[src/rtl/uart_pkg.sv]
// Shared types and helpers for the parametrised UART receiver.
// Parity encodings, FSM states and width helpers.
package uart_pkg;

   localparam int PARITY_NONE = 0;
   localparam int PARITY_EVEN = 1;
   localparam int PARITY_ODD  = 2;

   typedef enum logic [2:0] {
      IDLE,
      START,
      DATA,
      PARITY,
      STOP,
      BREAK
   } state_e;

   function automatic int cnt_width(input int clks);
      return $clog2(clks);
   endfunction

   function automatic int idx_width(input int bits);
      return $clog2(bits);
   endfunction

endpackage

[src/rtl/uart_bit_timer.sv]
// Enabled-tick counter for the UART receiver.
// Load restarts the count; sample fires after a half or full bit period.
module uart_bit_timer
   import uart_pkg::*;
#(
   parameter int CLKS_PER_BIT = 16
) (
   input  logic clk_i,
   input  logic rst_i,
   input  logic en_i,
   input  logic load_i,
   input  logic half_i,
   output logic sample_o
);
   localparam int CW = cnt_width(CLKS_PER_BIT);
   localparam logic [CW-1:0] HALF_LAST = CW'(CLKS_PER_BIT / 2 - 1);
   localparam logic [CW-1:0] FULL_LAST = CW'(CLKS_PER_BIT - 1);

   logic [CW-1:0] cnt_q;
   logic          half_q;

   always_ff @(posedge clk_i or posedge rst_i) begin
      if (rst_i) begin
         cnt_q  <= '0;
         half_q <= 1'b0;
      end else if (en_i) begin
         if (load_i) begin
            cnt_q  <= '0;
            half_q <= half_i;
         end else begin
            cnt_q <= cnt_q + 1'b1;
         end
      end
   end

   assign sample_o = (cnt_q == (half_q ? HALF_LAST : FULL_LAST));

endmodule

[src/rtl/uart_rx_param.sv]
// Parametrised UART receiver with glitch rejection and error flags.
// Received words are held in a valid/ready register with overrun detect.
module uart_rx_param
   import uart_pkg::*;
#(
   parameter int DATA_BITS    = 8,
   parameter int CLKS_PER_BIT = 16,
   parameter int PARITY_MODE  = PARITY_NONE,
   parameter int STOP_BITS    = 1
) (
   input  logic                 CLKIN,
   input  logic                 RESET,
   input  logic                 clock_enable,
   input  logic                 rx,
   input  logic                 ready,
   output logic [DATA_BITS-1:0] data,
   output logic                 valid,
   output logic                 parity_err,
   output logic                 frame_err,
   output logic                 overrun
);
   localparam int IW = idx_width(DATA_BITS);
   localparam logic [IW-1:0] IDX_LAST = IW'(DATA_BITS - 1);
   localparam logic ODD      = (PARITY_MODE == PARITY_ODD);
   localparam logic HAS_PAR  = (PARITY_MODE != PARITY_NONE);
   localparam logic ONE_STOP = (STOP_BITS == 1);

   state_e               state_q;
   logic [1:0]           sync_q;
   logic [IW-1:0]        idx_q;
   logic                 stop_q;
   logic [DATA_BITS-1:0] shift_q;
   logic                 perr_q;
   logic [DATA_BITS-1:0] data_q;
   logic                 valid_q;
   logic                 perr_out_q;
   logic                 ferr_q;
   logic                 ovr_q;

   logic rs;
   logic sample;
   logic tmr_load;
   logic tmr_half;
   logic stop_last;
   logic deliver;

   assign rs = sync_q[1];

   uart_bit_timer #(
      .CLKS_PER_BIT(CLKS_PER_BIT)
   ) u_timer (
      .clk_i   (CLKIN),
      .rst_i   (RESET),
      .en_i    (clock_enable),
      .load_i  (tmr_load),
      .half_i  (tmr_half),
      .sample_o(sample)
   );

   // Timer restarts on start detection (half period) and on every sample.
   always_comb begin
      tmr_load = 1'b0;
      tmr_half = 1'b0;
      if (state_q == IDLE) begin
         tmr_load = !rs;
         tmr_half = 1'b1;
      end else begin
         tmr_load = sample;
      end
   end

   assign stop_last = ONE_STOP || stop_q;
   assign deliver   = (state_q == STOP) && sample && rs && stop_last;

   always_ff @(posedge CLKIN or posedge RESET) begin
      if (RESET) begin
         state_q    <= IDLE;
         sync_q     <= 2'b11;
         idx_q      <= '0;
         stop_q     <= 1'b0;
         shift_q    <= '0;
         perr_q     <= 1'b0;
         data_q     <= '0;
         valid_q    <= 1'b0;
         perr_out_q <= 1'b0;
         ferr_q     <= 1'b0;
         ovr_q      <= 1'b0;
      end else if (clock_enable) begin
         sync_q <= {sync_q[0], rx};
         ferr_q <= 1'b0;
         ovr_q  <= 1'b0;

         unique case (state_q)
            IDLE: begin
               if (!rs) state_q <= START;
            end
            START: begin
               if (sample) begin
                  if (rs) begin
                     state_q <= IDLE;
                  end else begin
                     state_q <= DATA;
                     idx_q   <= '0;
                     perr_q  <= 1'b0;
                  end
               end
            end
            DATA: begin
               if (sample) begin
                  shift_q[idx_q] <= rs;
                  if (idx_q == IDX_LAST) begin
                     state_q <= HAS_PAR ? PARITY : STOP;
                     stop_q  <= 1'b0;
                  end else begin
                     idx_q <= idx_q + 1'b1;
                  end
               end
            end
            PARITY: begin
               if (sample) begin
                  perr_q  <= (^shift_q) ^ rs ^ ODD;
                  state_q <= STOP;
               end
            end
            STOP: begin
               if (sample) begin
                  if (!rs) begin
                     ferr_q  <= 1'b1;
                     state_q <= BREAK;
                  end else if (stop_last) begin
                     state_q <= IDLE;
                  end else begin
                     stop_q <= 1'b1;
                  end
               end
            end
            BREAK: begin
               if (rs) state_q <= IDLE;
            end
            default: state_q <= IDLE;
         endcase

         // A consumed word frees the register for a same-tick delivery.
         if (deliver) begin
            if (!valid_q || ready) begin
               data_q     <= shift_q;
               perr_out_q <= perr_q;
               valid_q    <= 1'b1;
            end else begin
               ovr_q <= 1'b1;
            end
         end else if (valid_q && ready) begin
            valid_q <= 1'b0;
         end
      end
   end

   assign data       = data_q;
   assign valid      = valid_q;
   assign parity_err = perr_out_q;
   assign frame_err  = ferr_q;
   assign overrun    = ovr_q;

endmodule

[config.mk]
export PLATFORM = ihp-sg13g2
export DESIGN_NAME = uart_rx_param
export DESIGN_NICKNAME = d
export VERILOG_FILES = /design/src/rtl/uart_pkg.sv /design/src/rtl/uart_bit_timer.sv /design/src/rtl/uart_rx_param.sv
export SDC_FILE = /design/constraint.sdc
export NUM_CORES = 1
export LEC_CHECK = 0
export ABC_AREA = 1
export BUFFER_PORTS_ARGS = -buffer_cell sg13g2_buf_4
export CAP_MARGIN = 10
export CORE_UTILIZATION = 40
export CTS_BUF_LIST = sg13g2_buf_8
export DETAILED_ROUTE_END_ITERATION = 6
export PLACE_DENSITY_LB_ADDON = 0.05
export SYNTH_ARGS = -nofsm -noshare
export SYNTH_HDL_FRONTEND = slang
export SYNTH_HIERARCHICAL = 1
export SYNTH_SLANG_ARGS = --single-unit
[constraint.sdc]
create_clock -name CLKIN -period 1.48 [get_ports CLKIN]
set_input_delay 0.296 -clock CLKIN [delete_from_list [all_inputs] [get_ports CLKIN]]
set_output_delay 0.296 -clock CLKIN [all_outputs]
set_load 0.03 [all_outputs]
==> impl_results.md, run 1 <==
* Hold Crit Endpoint: sync_q[0]$_DFFE_PP1P_
* Hold path depth at 2
* LEAKAGE at 0.249 uW
* Die W at 123 um
* R2r startpoint: u_timer/cnt_q[0]$_DFFE_PP0P_
* Grt total ovfl at 0
* Period utilization at 0.848
* Syn nets at 188
* Syn. warnings at 4
* Clock transition at path regs at 30 ps
* Placed cell count at 206
* Crit path time final at 1250 ps
* CP Class: flip-flop to flip-flop
* Antenna violations before repair at 0
* Ports at 17
* Longest Clk Path Bufs at 2
* Syn_area_per_cell at 16.9 um^2
* Mapped Area at 3090 um^2
* Area contributors post-synth: dfrbpq_1 54%, nand2_1 8.2%, o21ai_1 6.8%, mux2_1 4.7%, nand3_1 3.8%
* Utilization after layout at 0.493
* Tap cell instance count at 0
* FP Rows at 22
* Drt first pass iters at 4
* RD Place Congestion at 0.467
* Post-cts resize count at 0
* Pwr dens at 695 nW/um^2
* Slew Viols, Final at 0
* Post-synth top area cell: dfrbpq_1
* TritonCTS clock tree: built
* Most common cell after layout, fill and taps aside: nand2_1
* Post-synthesis sequential area ratio at 0.539
* Worst-skew pair later-pin latency at 170 ps
* # diodes at 0
* CTS hold repair buffers at 0
* Min-Delay Path Class: input port to flip-flop
* Setup crit start kind: flip-flop
* Core region area at 7260 um^2
* Rel. slew slack at 0.895
* Reg2Reg Depth at 8
* Library cells used by synthesis at 27
* Buffers on Ports at 16
* RSZ-0062 raised after global routing: no
* Hpwl dp at 3730 um
* Post-CTS Setup Repair Bufs at 0
* Critical Path RT at 1530 ps
* Die height at 123 um
* Area grow syn2layout at 15.9%
* Commonest cells after routing, fill and taps aside: 35 x nand2_1, 34 x dfrbpq_1, 25 x inv_1
* Final Hold Viols at 0
* Fmax at 797 MHz
* Max-fanout violation count at 0
* Clk root buf: buf_8
* DP Area at 3330 um^2
* Yosys top cell area share at 0.539
* Vias per cell at 5.88
* Number of synthesized register bits at 34
* VDD IR max at 0.00686 V
* DR WL/cell at 21.7 um
* WL final at 4790 um
* Worst Tran Pin Value at 263 ps
* Critical Path Fanout Max at 8
* Number of fill cells at 427
* First-pass GRT wire length at 8150 um
* Critical R2R Capture: data[3]$_DFFE_PP0P_
* Clock skew at 2.27 ps
* Cell Count, Final, Fillers Out at 221
* Largest net degree at the start of global routing at 9
* Die area at 15100 um^2
* Total GRT Usage at 0.0488
* Hold Crit Start: rx
* Crit end category: flip-flop
* CTS Buf Count at 9
* CP Data Arrival Time at 1310 ps
* H-tree levels at 3
* Fraction of layout cells with a size suffix above 1 at 0.186
* Post-route ant nets at 0
* Worst R2R Setup Slack at 230 ps
* Number of vias in the routed layout at 1299
* Vias in the first global route at 1350
* Final setup violating endpoints at 0
* Initial DRC Count at 131
* Status: complete, no violations
* Final Cell Area at 3580 um^2
* Initial Util at 0.425
* Setup TNS at 0 ps
* DRC viols at 0
* # nets final at 222
* Clock Sinks at 34
* Mapped Cells at 183
* Max-cap viol count at 0
[area by class of cell]
cell class	count	area, um^2	area share
sequential	34	1670	0.466
multi-input combinational	126	1240	0.347
timing repair buffer	26	312	0.0872
clock buffer	9	212	0.0593
inverter	20	114	0.0319
clock inverter	6	32.7	0.00913
[worst max-delay path by stage]
stage | start | to | slack [ps] | depth (start not counted)
floorplan | u_timer/cnt_q[0]$_DFFE_PP0P_ | state_q[2]$_DFFE_PP0P_ | 390 | 9
global placement | u_timer/cnt_q[0]$_DFFE_PP0P_ | parity_err$_DFFE_PP0P_ | 240 | 8
detailed placement | u_timer/cnt_q[0]$_DFFE_PP0P_ | parity_err$_DFFE_PP0P_ | 220 | 8
CTS | u_timer/cnt_q[0]$_DFFE_PP0P_ | data[3]$_DFFE_PP0P_ | 210 | 8
global route | u_timer/cnt_q[0]$_DFFE_PP0P_ | shift_q[4]$_DFFE_PP0P_ | 60 | 9
finish | u_timer/cnt_q[0]$_DFFE_PP0P_ | data[3]$_DFFE_PP0P_ | 230 | 8
[layer usage]
metal | global-route usage | wire [um]
Metal2 | 0.122 | 2690
Metal3 | 0.0778 | 2040
Metal4 | 0.000921 | 63
Metal5 | 0 | 0
[cell families (layout without fill, tap and decap cells)]
group	after synthesis	count (layout)	share of synthesized area
AO/OA/AOI/OAI	32	32	0.0969
XOR/XNOR	6	6	0.0282
buffers and inverters	23	61	0.0588
flip-flops	34	34	0.539
multiplexers	8	8	0.0470
AND/OR/NAND/NOR	80	80	0.230
[metrics by stage]
stage	hold WS, ps	total power, uW	setup slack (ps)
finish	273	2490	225
global route	264	2600	56.8
CTS	264	2510	205
detailed placement	280	1780	219
global placement	282	1770	239
floorplan	263	1750	391
[synth_stat cells (all sizes together)]
cell type,n
nand3,13
dfrbpq,34
o21ai,23
xor2,2
nand2b,2
a21o,2
xnor2,4
a21oi,6
nor4,1
nor2,8
nand2,40
nand3b,1
nand4,1
nor3,7
a22oi,1
inv,20
nor2b,7
buf,3
mux2,8
[power by group]
group,switching [uW],internal [uW]
sequential,60.0,1380
clock,259,458
combinational,182,144
total,501,1990
[sequential cells by signal, indices dropped and copies added, names as in the netlist]
name and count:
data 8, perr_q 1, frame_err 1, u_timer/cnt_q 4, idx_q 3, valid 1
shift_q 8, state_q 3, u_timer/half_q 1, sync_q 2, overrun 1, parity_err 1
[worst max-delay path, cell delays in order (launching register included)]
cell and delay (ps):
dfrbpq_1 210, nand2_2 70, nor2b_2 80, nor2b_1 130
inv_1 110, nor3_2 130, nand2_2 130, buf_4 140
mux2_1 130
No activity file was read; power rests on OpenSTA's default activity.
==> inputs of run 2 (changes only) <==
--- a/config.mk
+++ b/config.mk
@@ -5,7 +5,7 @@
 export SDC_FILE = /design/constraint.sdc
 export NUM_CORES = 1
 export LEC_CHECK = 0
-export ABC_AREA = 1
+export ABC_AREA = 0
 export BUFFER_PORTS_ARGS = -buffer_cell sg13g2_buf_4
 export CAP_MARGIN = 10
 export CORE_UTILIZATION = 40
==> constraint.sdc (replaced) <==
create_clock -name CLKIN -period 1.25 [get_ports CLKIN]
set_input_delay 0.25 -clock CLKIN [delete_from_list [all_inputs] [get_ports CLKIN]]
set_output_delay 0.25 -clock CLKIN [all_outputs]
set_load 0.03 [all_outputs]
==> run 2 against run 1 <==
  * Setup slack worse by 130 ps
  * Die area down 2.1%
  * Sequential cell count unchanged
  * Combinational power down 2%
  * Total power up 13%
  * Clock-buffer cell count unchanged
  * Via count down 7.5%
  * First-iteration DRC count down 70%
  * Largest cell class unchanged
  * Sequential share of layout area down 0.63 points
  * Cell count down 9.5%
==> impl_results.md, run 2 <==
* Period utilization at 0.925
* Largest net degree at the start of global routing at 9
* Yosys top cell area share at 0.555
* Critical Path RT at 1300 ps
* DR WL/cell at 23.2 um
* Worst-skew pair later-pin latency at 170 ps
* Cell Count, Final, Fillers Out at 200
* RSZ-0062 raised after global routing: no
* Syn nets at 157
* Area contributors post-synth: dfrbpq_1 56%, mux2_1 13%, o21ai_1 5.1%, xnor2_1 3.4%, nand3_1 2.7%
* DP Area at 3300 um^2
* Clock skew at 2.93 ps
* Slew Viols, Final at 0
* Metal2 WL at 2660 um
* Setup crit start kind: flip-flop
* XOR/XNOR share of the synthesized area at 0.0436
* Min-Delay Path Class: input port to flip-flop
* Library cells used by synthesis at 23
* Antenna violations before repair at 0
* Area grow syn2layout at 20.9%
* Utilization after layout at 0.508
* Final Hold Viols at 0
* Core region area at 7150 um^2
* Drt first pass iters at 4
* Longest Clk Path Bufs at 2
* Crit end category: flip-flop
* WL final at 4650 um
* Int Pwr at 2280 uW
* Vias in the first global route at 1236
* Critical Path Fanout Max at 4
* TritonCTS clock tree: built
* Post-route ant nets at 0
* Vias per cell at 6.01
* Total GRT Usage at 0.0487
* Ports at 17
* Status: complete, no violations
* Die height at 122 um
* Post-synthesis sequential area ratio at 0.555
* CTS hold repair buffers at 0
* Tap cell instance count at 0
* VDD IR max at 0.00495 V
* Mapped Area at 3000 um^2
* Max-fanout violation count at 0
* Placed cell count at 180
* Number of vias in the routed layout at 1202
* # nets final at 201
* H-tree levels at 3
* Syn. warnings at 4
* Metal4 WL post-DR at 30 um
* Final setup violating endpoints at 0
* Hold path depth at 2
* Max-cap viol count at 0
* Fmax at 865 MHz
* DRC viols at 0
* Clk root buf: buf_8
* Worst R2R Setup Slack at 90 ps
* Pwr dens at 774 nW/um^2
* CP Data Arrival Time at 1200 ps
* Most frequent CP cell: nand3_1
* CTS Buf Count at 9
* Ys flop type: dfrbpq_1
* FP Rows at 22
* Number of synthesized register bits at 34
* Combinational family with the most area after synthesis: simple AND/OR/NAND/NOR gates
* Die area at 14800 um^2
* Commonest cells after routing, fill and taps aside: 34 x dfrbpq_1, 21 x mux2_1, 17 x o21ai_1, 17 x buf_4
* Fraction of layout cells with a size suffix above 1 at 0.215
* Clock Sinks at 34
* Critical path cell sequence: nand3_1 > nor2_2 > buf_2 > and2_2 > nand3_1 > buf_4 > nor3_2 > mux2_1
* Worst Tran Pin Value at 217 ps
* Crit path time final at 1160 ps
* Hpwl dp at 3490 um
* Buffers on Ports at 16
* Syn_area_per_cell at 19.7 um^2
* LEAKAGE at 0.241 uW
* First-pass GRT wire length at 7540 um
* Area share of and/or/nand/nor cells after synthesis at 0.173
* Number of fill cells at 405
* Most frequent cell after synthesis: dfrbpq_1
* Post-synth top cells: 34 x dfrbpq_1, 21 x mux2_1, 17 x o21ai_1
* Rel. slew slack at 0.914
* Grt total ovfl at 0
* DR WL Metal3 at 1950 um
* Mux cell area share after synthesis at 0.127
* Die W at 122 um
* Most common cell after layout, fill and taps aside: dfrbpq_1
* Sw Share at 0.187
* # diodes at 0
* Comb pwr share at 0.113
* CP peak stage delay at 180 ps
* Setup TNS at 0 ps
* Initial DRC Count at 39
* Mapped Cells at 152
* RD Place Congestion at 0.448
* Reg2Reg Depth at 8
* Worst path slowest cell: dfrbpq_1
* Clock transition at path regs at 30 ps
* CP Class: flip-flop to flip-flop
* Sw power at 525 uW
* Post-synthesis compound-gate area fraction at 0.0690
* Final Cell Area at 3630 um^2
* Initial Util at 0.420
* Sequential power share at 0.587
* Clock network fraction of design power at 0.300
* Post-synth top area cell: dfrbpq_1
## run 2: worst max-delay path: cells and delay by family (launching register included)
| family | cells | cell delay [ps] |
|---|---|---|
| buf+inv | 2 | 200 |
| flops | 1 | 180 |
| mux | 1 | 180 |
| simple gates | 5 | 480 |
## run 2: power by group through the flow
stage	clock, uW	combinational [uW]	sequential [uW]
after detailed placement	0	308	1660
after floorplan	0	244	1660
after global routing	921	351	1650
final	841	318	1650
after CTS	866	312	1650
after global placement	0	301	1660
## run 2: area by class of cell
cell class                      instances  area, um^2  share of cell area
Sequential cell                        34        1670               0.459
Inverter                                9        49.0              0.0135
Multi-Input combinational cell        107        1270               0.350
Clock buffer                            9         212              0.0585
Clock inverter                          6        32.7             0.00900
Timing Repair Buffer                   35         397               0.110
## run 2: logic make-up (layout without fill, tap and decap cells)
logic type | count (synthesis) | in the layout
AOI/OAI and AO/OA | 22 | 22
xor gates and xnor gates | 9 | 9
buffers and inverters | 11 | 59
DFF | 34 | 34
muxes | 21 | 21
and+or+nand+nor | 55 | 55
## run 2: timing repair
item,4_1_cts,5_1_grt
setup buffers,1,4
pin swaps,0,3
gates resized for setup,4,2
endpoints found under the setup margin,4,16
## run 2: through the flow
| stage | hold slack, ps | power, uW | worst slack (ps) |
|---|---|---|---|
| after floorplan | 263 | 1900 | 13.2 |
| after global placement | 275 | 1960 | -40.9 |
| after detailed placement | 279 | 1970 | -61.6 |
| after CTS | 221 | 2830 | 5.58 |
| after global routing | 220 | 2930 | 14.5 |
| final | 228 | 2810 | 94.1 |
## run 2: path summary, 6_finish.rpt
path / from / to
max: u_timer/cnt_q[0]$_DFFE_PP0P_ / shift_q[5]$_DFFE_PP0P_
min: rx / sync_q[0]$_DFFE_PP1P_
max reg2reg: u_timer/cnt_q[0]$_DFFE_PP0P_ / shift_q[5]$_DFFE_PP0P_
min reg2reg: sync_q[0]$_DFFE_PP1P_ / sync_q[1]$_DFFE_PP1P_
max in group asynchronous: RESET / data[4]$_DFFE_PP0P_
min in group asynchronous: RESET / u_timer/half_q$_DFFE_PP0P_
## run 2: layer usage
layer   track usage  vias to the layer above  share of wire
Metal5            0                        -              0
Metal4            0                        0         0.0065
Metal3       0.0749                       14           0.42
Metal2        0.126                      541           0.57
Metal1            -                      647              -
==> inputs of run 3 (changes only) <==
--- a/config.mk
+++ b/config.mk
@@ -12,6 +12,7 @@
 export CTS_BUF_LIST = sg13g2_buf_8
 export DETAILED_ROUTE_END_ITERATION = 6
 export PLACE_DENSITY_LB_ADDON = 0.05
+export REMOVE_ABC_BUFFERS = 1
 export SYNTH_ARGS = -nofsm -noshare
 export SYNTH_HDL_FRONTEND = slang
 export SYNTH_HIERARCHICAL = 1
==> run 3 against run 2 <==
  * Via count is 2.7% higher
  * Highest routed layer unchanged
  * Wire length is 0.22% higher
  * Largest power group unchanged
  * Clock power hardly changed
==> impl_results.md, run 3 (synthesis results as in run 2) <==
* Status: complete, no violations
* Clock transition at path regs at 30 ps
* Total GRT Usage at 0.0472
* Metal2 WL at 2420 um
* Die area at 14800 um^2
* # diodes at 0
* TritonCTS clock tree: built
* Sw power at 523 uW
* Buffers on Ports at 16
* Setup crit start kind: flip-flop
* Most common cell after layout, fill and taps aside: dfrbpq_1
* Clock Sinks at 34
* Drt first pass iters at 4
* RD Place Congestion at 0.458
* Cell Count, Final, Fillers Out at 204
* # nets final at 205
* RSZ-0062 raised after global routing: yes
* Longest Clk Path Bufs at 2
* First-pass GRT wire length at 7480 um
* Clock skew at 1.31 ps
* Crit path time final at 1210 ps
* CP Data Arrival Time at 1260 ps
* H-tree levels at 3
* WHS at 230 ps
* Vias per cell at 6.05
* Comb pwr share at 0.114
* Most frequent CP cell: nand3_1
* CTS Buf Count at 9
* Int Pwr at 2290 uW
* Sequential power share at 0.588
* Max-cap viol count at 0
* Fmax at 827 MHz
* FP Rows at 22
* Worst path slowest cell: dfrbpq_1
* Die height at 122 um
* Final setup violating endpoints at 0
* Metal4 WL post-DR at 184 um
* Crit path buffers/inverters at 2
* Pre-CTS WS at 3.31 ps
* Fraction of layout cells with a size suffix above 1 at 0.206
* Initial DRC Count at 60
* Die W at 122 um
* Worst setup margin at 40.6 ps
* CP Class: flip-flop to flip-flop
* Worst Tran Pin Value at 215 ps
* Pwr dens at 769 nW/um^2
* Placed cell count at 182
* Core region area at 7150 um^2
* Antenna violations before repair at 0
* Final Hold Viols at 0
* Tap cell instance count at 0
* Rel. slew slack at 0.914
* Largest net degree at the start of global routing at 9
* Initial Util at 0.420
* CTS hold repair buffers at 0
* DR WL/cell at 22.8 um
* Area grow syn2layout at 22.0%
* CP peak stage delay at 180 ps
* Number of vias in the routed layout at 1235
* CP delay by family, top: simple AND/OR/NAND/NOR gates
* VDD IR max at 0.00640 V
* Worst-skew pair later-pin latency at 170 ps
* Hpwl dp at 3460 um
* Commonest cells after routing, fill and taps aside: 33 x dfrbpq_1, 21 x buf_1, 20 x mux2_1
* Period utilization at 0.968
* Clk root buf: buf_8
* Critical Path RT at 1300 ps
* Critical path cell sequence: nand3_1 > nor2_2 > buf_8 > and2_2 > nand3_1 > buf_1 > nor3_2 > mux2_1
* Uppermost layer routed: Metal4
* Grt total ovfl at 0
* Critical Path Fanout Max at 4
* DRC viols at 0
* Clock network fraction of design power at 0.298
* Ports at 17
* Sw Share at 0.186
* Slew Viols, Final at 0
* Vias in the first global route at 1236
* WL final at 4660 um
* Crit end category: flip-flop
* DR WL Metal3 at 2050 um
* Number of fill cells at 403
* LEAKAGE at 0.242 uW
* Min-Delay Path Class: input port to flip-flop
* Post-route ant nets at 0
* Max-fanout violation count at 0
[run 3: cell type report]
cell class	instances	area [um^2]	area share
Sequential cell	34	1670	0.456
Multi-Input combinational cell	107	1260	0.346
Timing Repair Buffer	39	432	0.118
Clock buffer	9	212	0.0580
Inverter	9	49.0	0.0134
Clock inverter	6	32.7	0.00893
[run 3: path summary, 6_finish.rpt]
check | from | endpoint | slack (ps) | cells past startpoint
max | u_timer/cnt_q[0]$_DFFE_PP0P_ | shift_q[5]$_DFFE_PP0P_ | 40 | 8
max in group asynchronous | RESET | data[4]$_DFFE_PP0P_ | 530 | 3
min in group asynchronous | RESET | u_timer/cnt_q[3]$_DFFE_PP0P_ | 380 | 2
min | rx | sync_q[0]$_DFFE_PP1P_ | 230 | 2
max reg2reg | u_timer/cnt_q[0]$_DFFE_PP0P_ | shift_q[5]$_DFFE_PP0P_ | 40 | 8
min reg2reg | sync_q[0]$_DFFE_PP1P_ | sync_q[1]$_DFFE_PP1P_ | 300 | 2
[run 3: metrics by stage]
stage	utilization	total power (uW)	area, um^2	TNS, ps
6_report	0.512	2810	3660	0
5_1_grt	0.512	2930	3660	-447
4_1_cts	0.499	2820	3560	-7.19
3_5_place_dp	0.464	1970	3320	0
3_3_place_gp	0.464	1960	3320	0
2_1_floorplan	-	1870	2950	-764
[run 3: what timing repair did]
action,4_1_cts,5_1_grt
gates cloned,0,0
gates resized for setup,0,7
endpoints found under the hold margin,0,0
pin swaps,0,3
endpoints found under the setup margin,1,17
setup buffers,0,7
[run 3: per-layer routing]
| layer | global-route usage | vias up |
|---|---|---|
| Metal5 | 0 | - |
| Metal1 | - | 653 |
| Metal4 | 0 | 0 |
| Metal3 | 0.0704 | 36 |
| Metal2 | 0.125 | 546 |
[run 3: power by group through the flow]
| stage | Clock [uW] | Combinational (uW) | Sequential [uW] |
|---|---|---|---|
| 3_5_place_dp | 0 | 302 | 1660 |
| 5_1_grt | 915 | 355 | 1660 |
| 2_1_floorplan | 0 | 200 | 1670 |
| 3_3_place_gp | 0 | 301 | 1660 |
| 4_1_cts | 863 | 306 | 1650 |
| 6_report | 840 | 321 | 1650 |
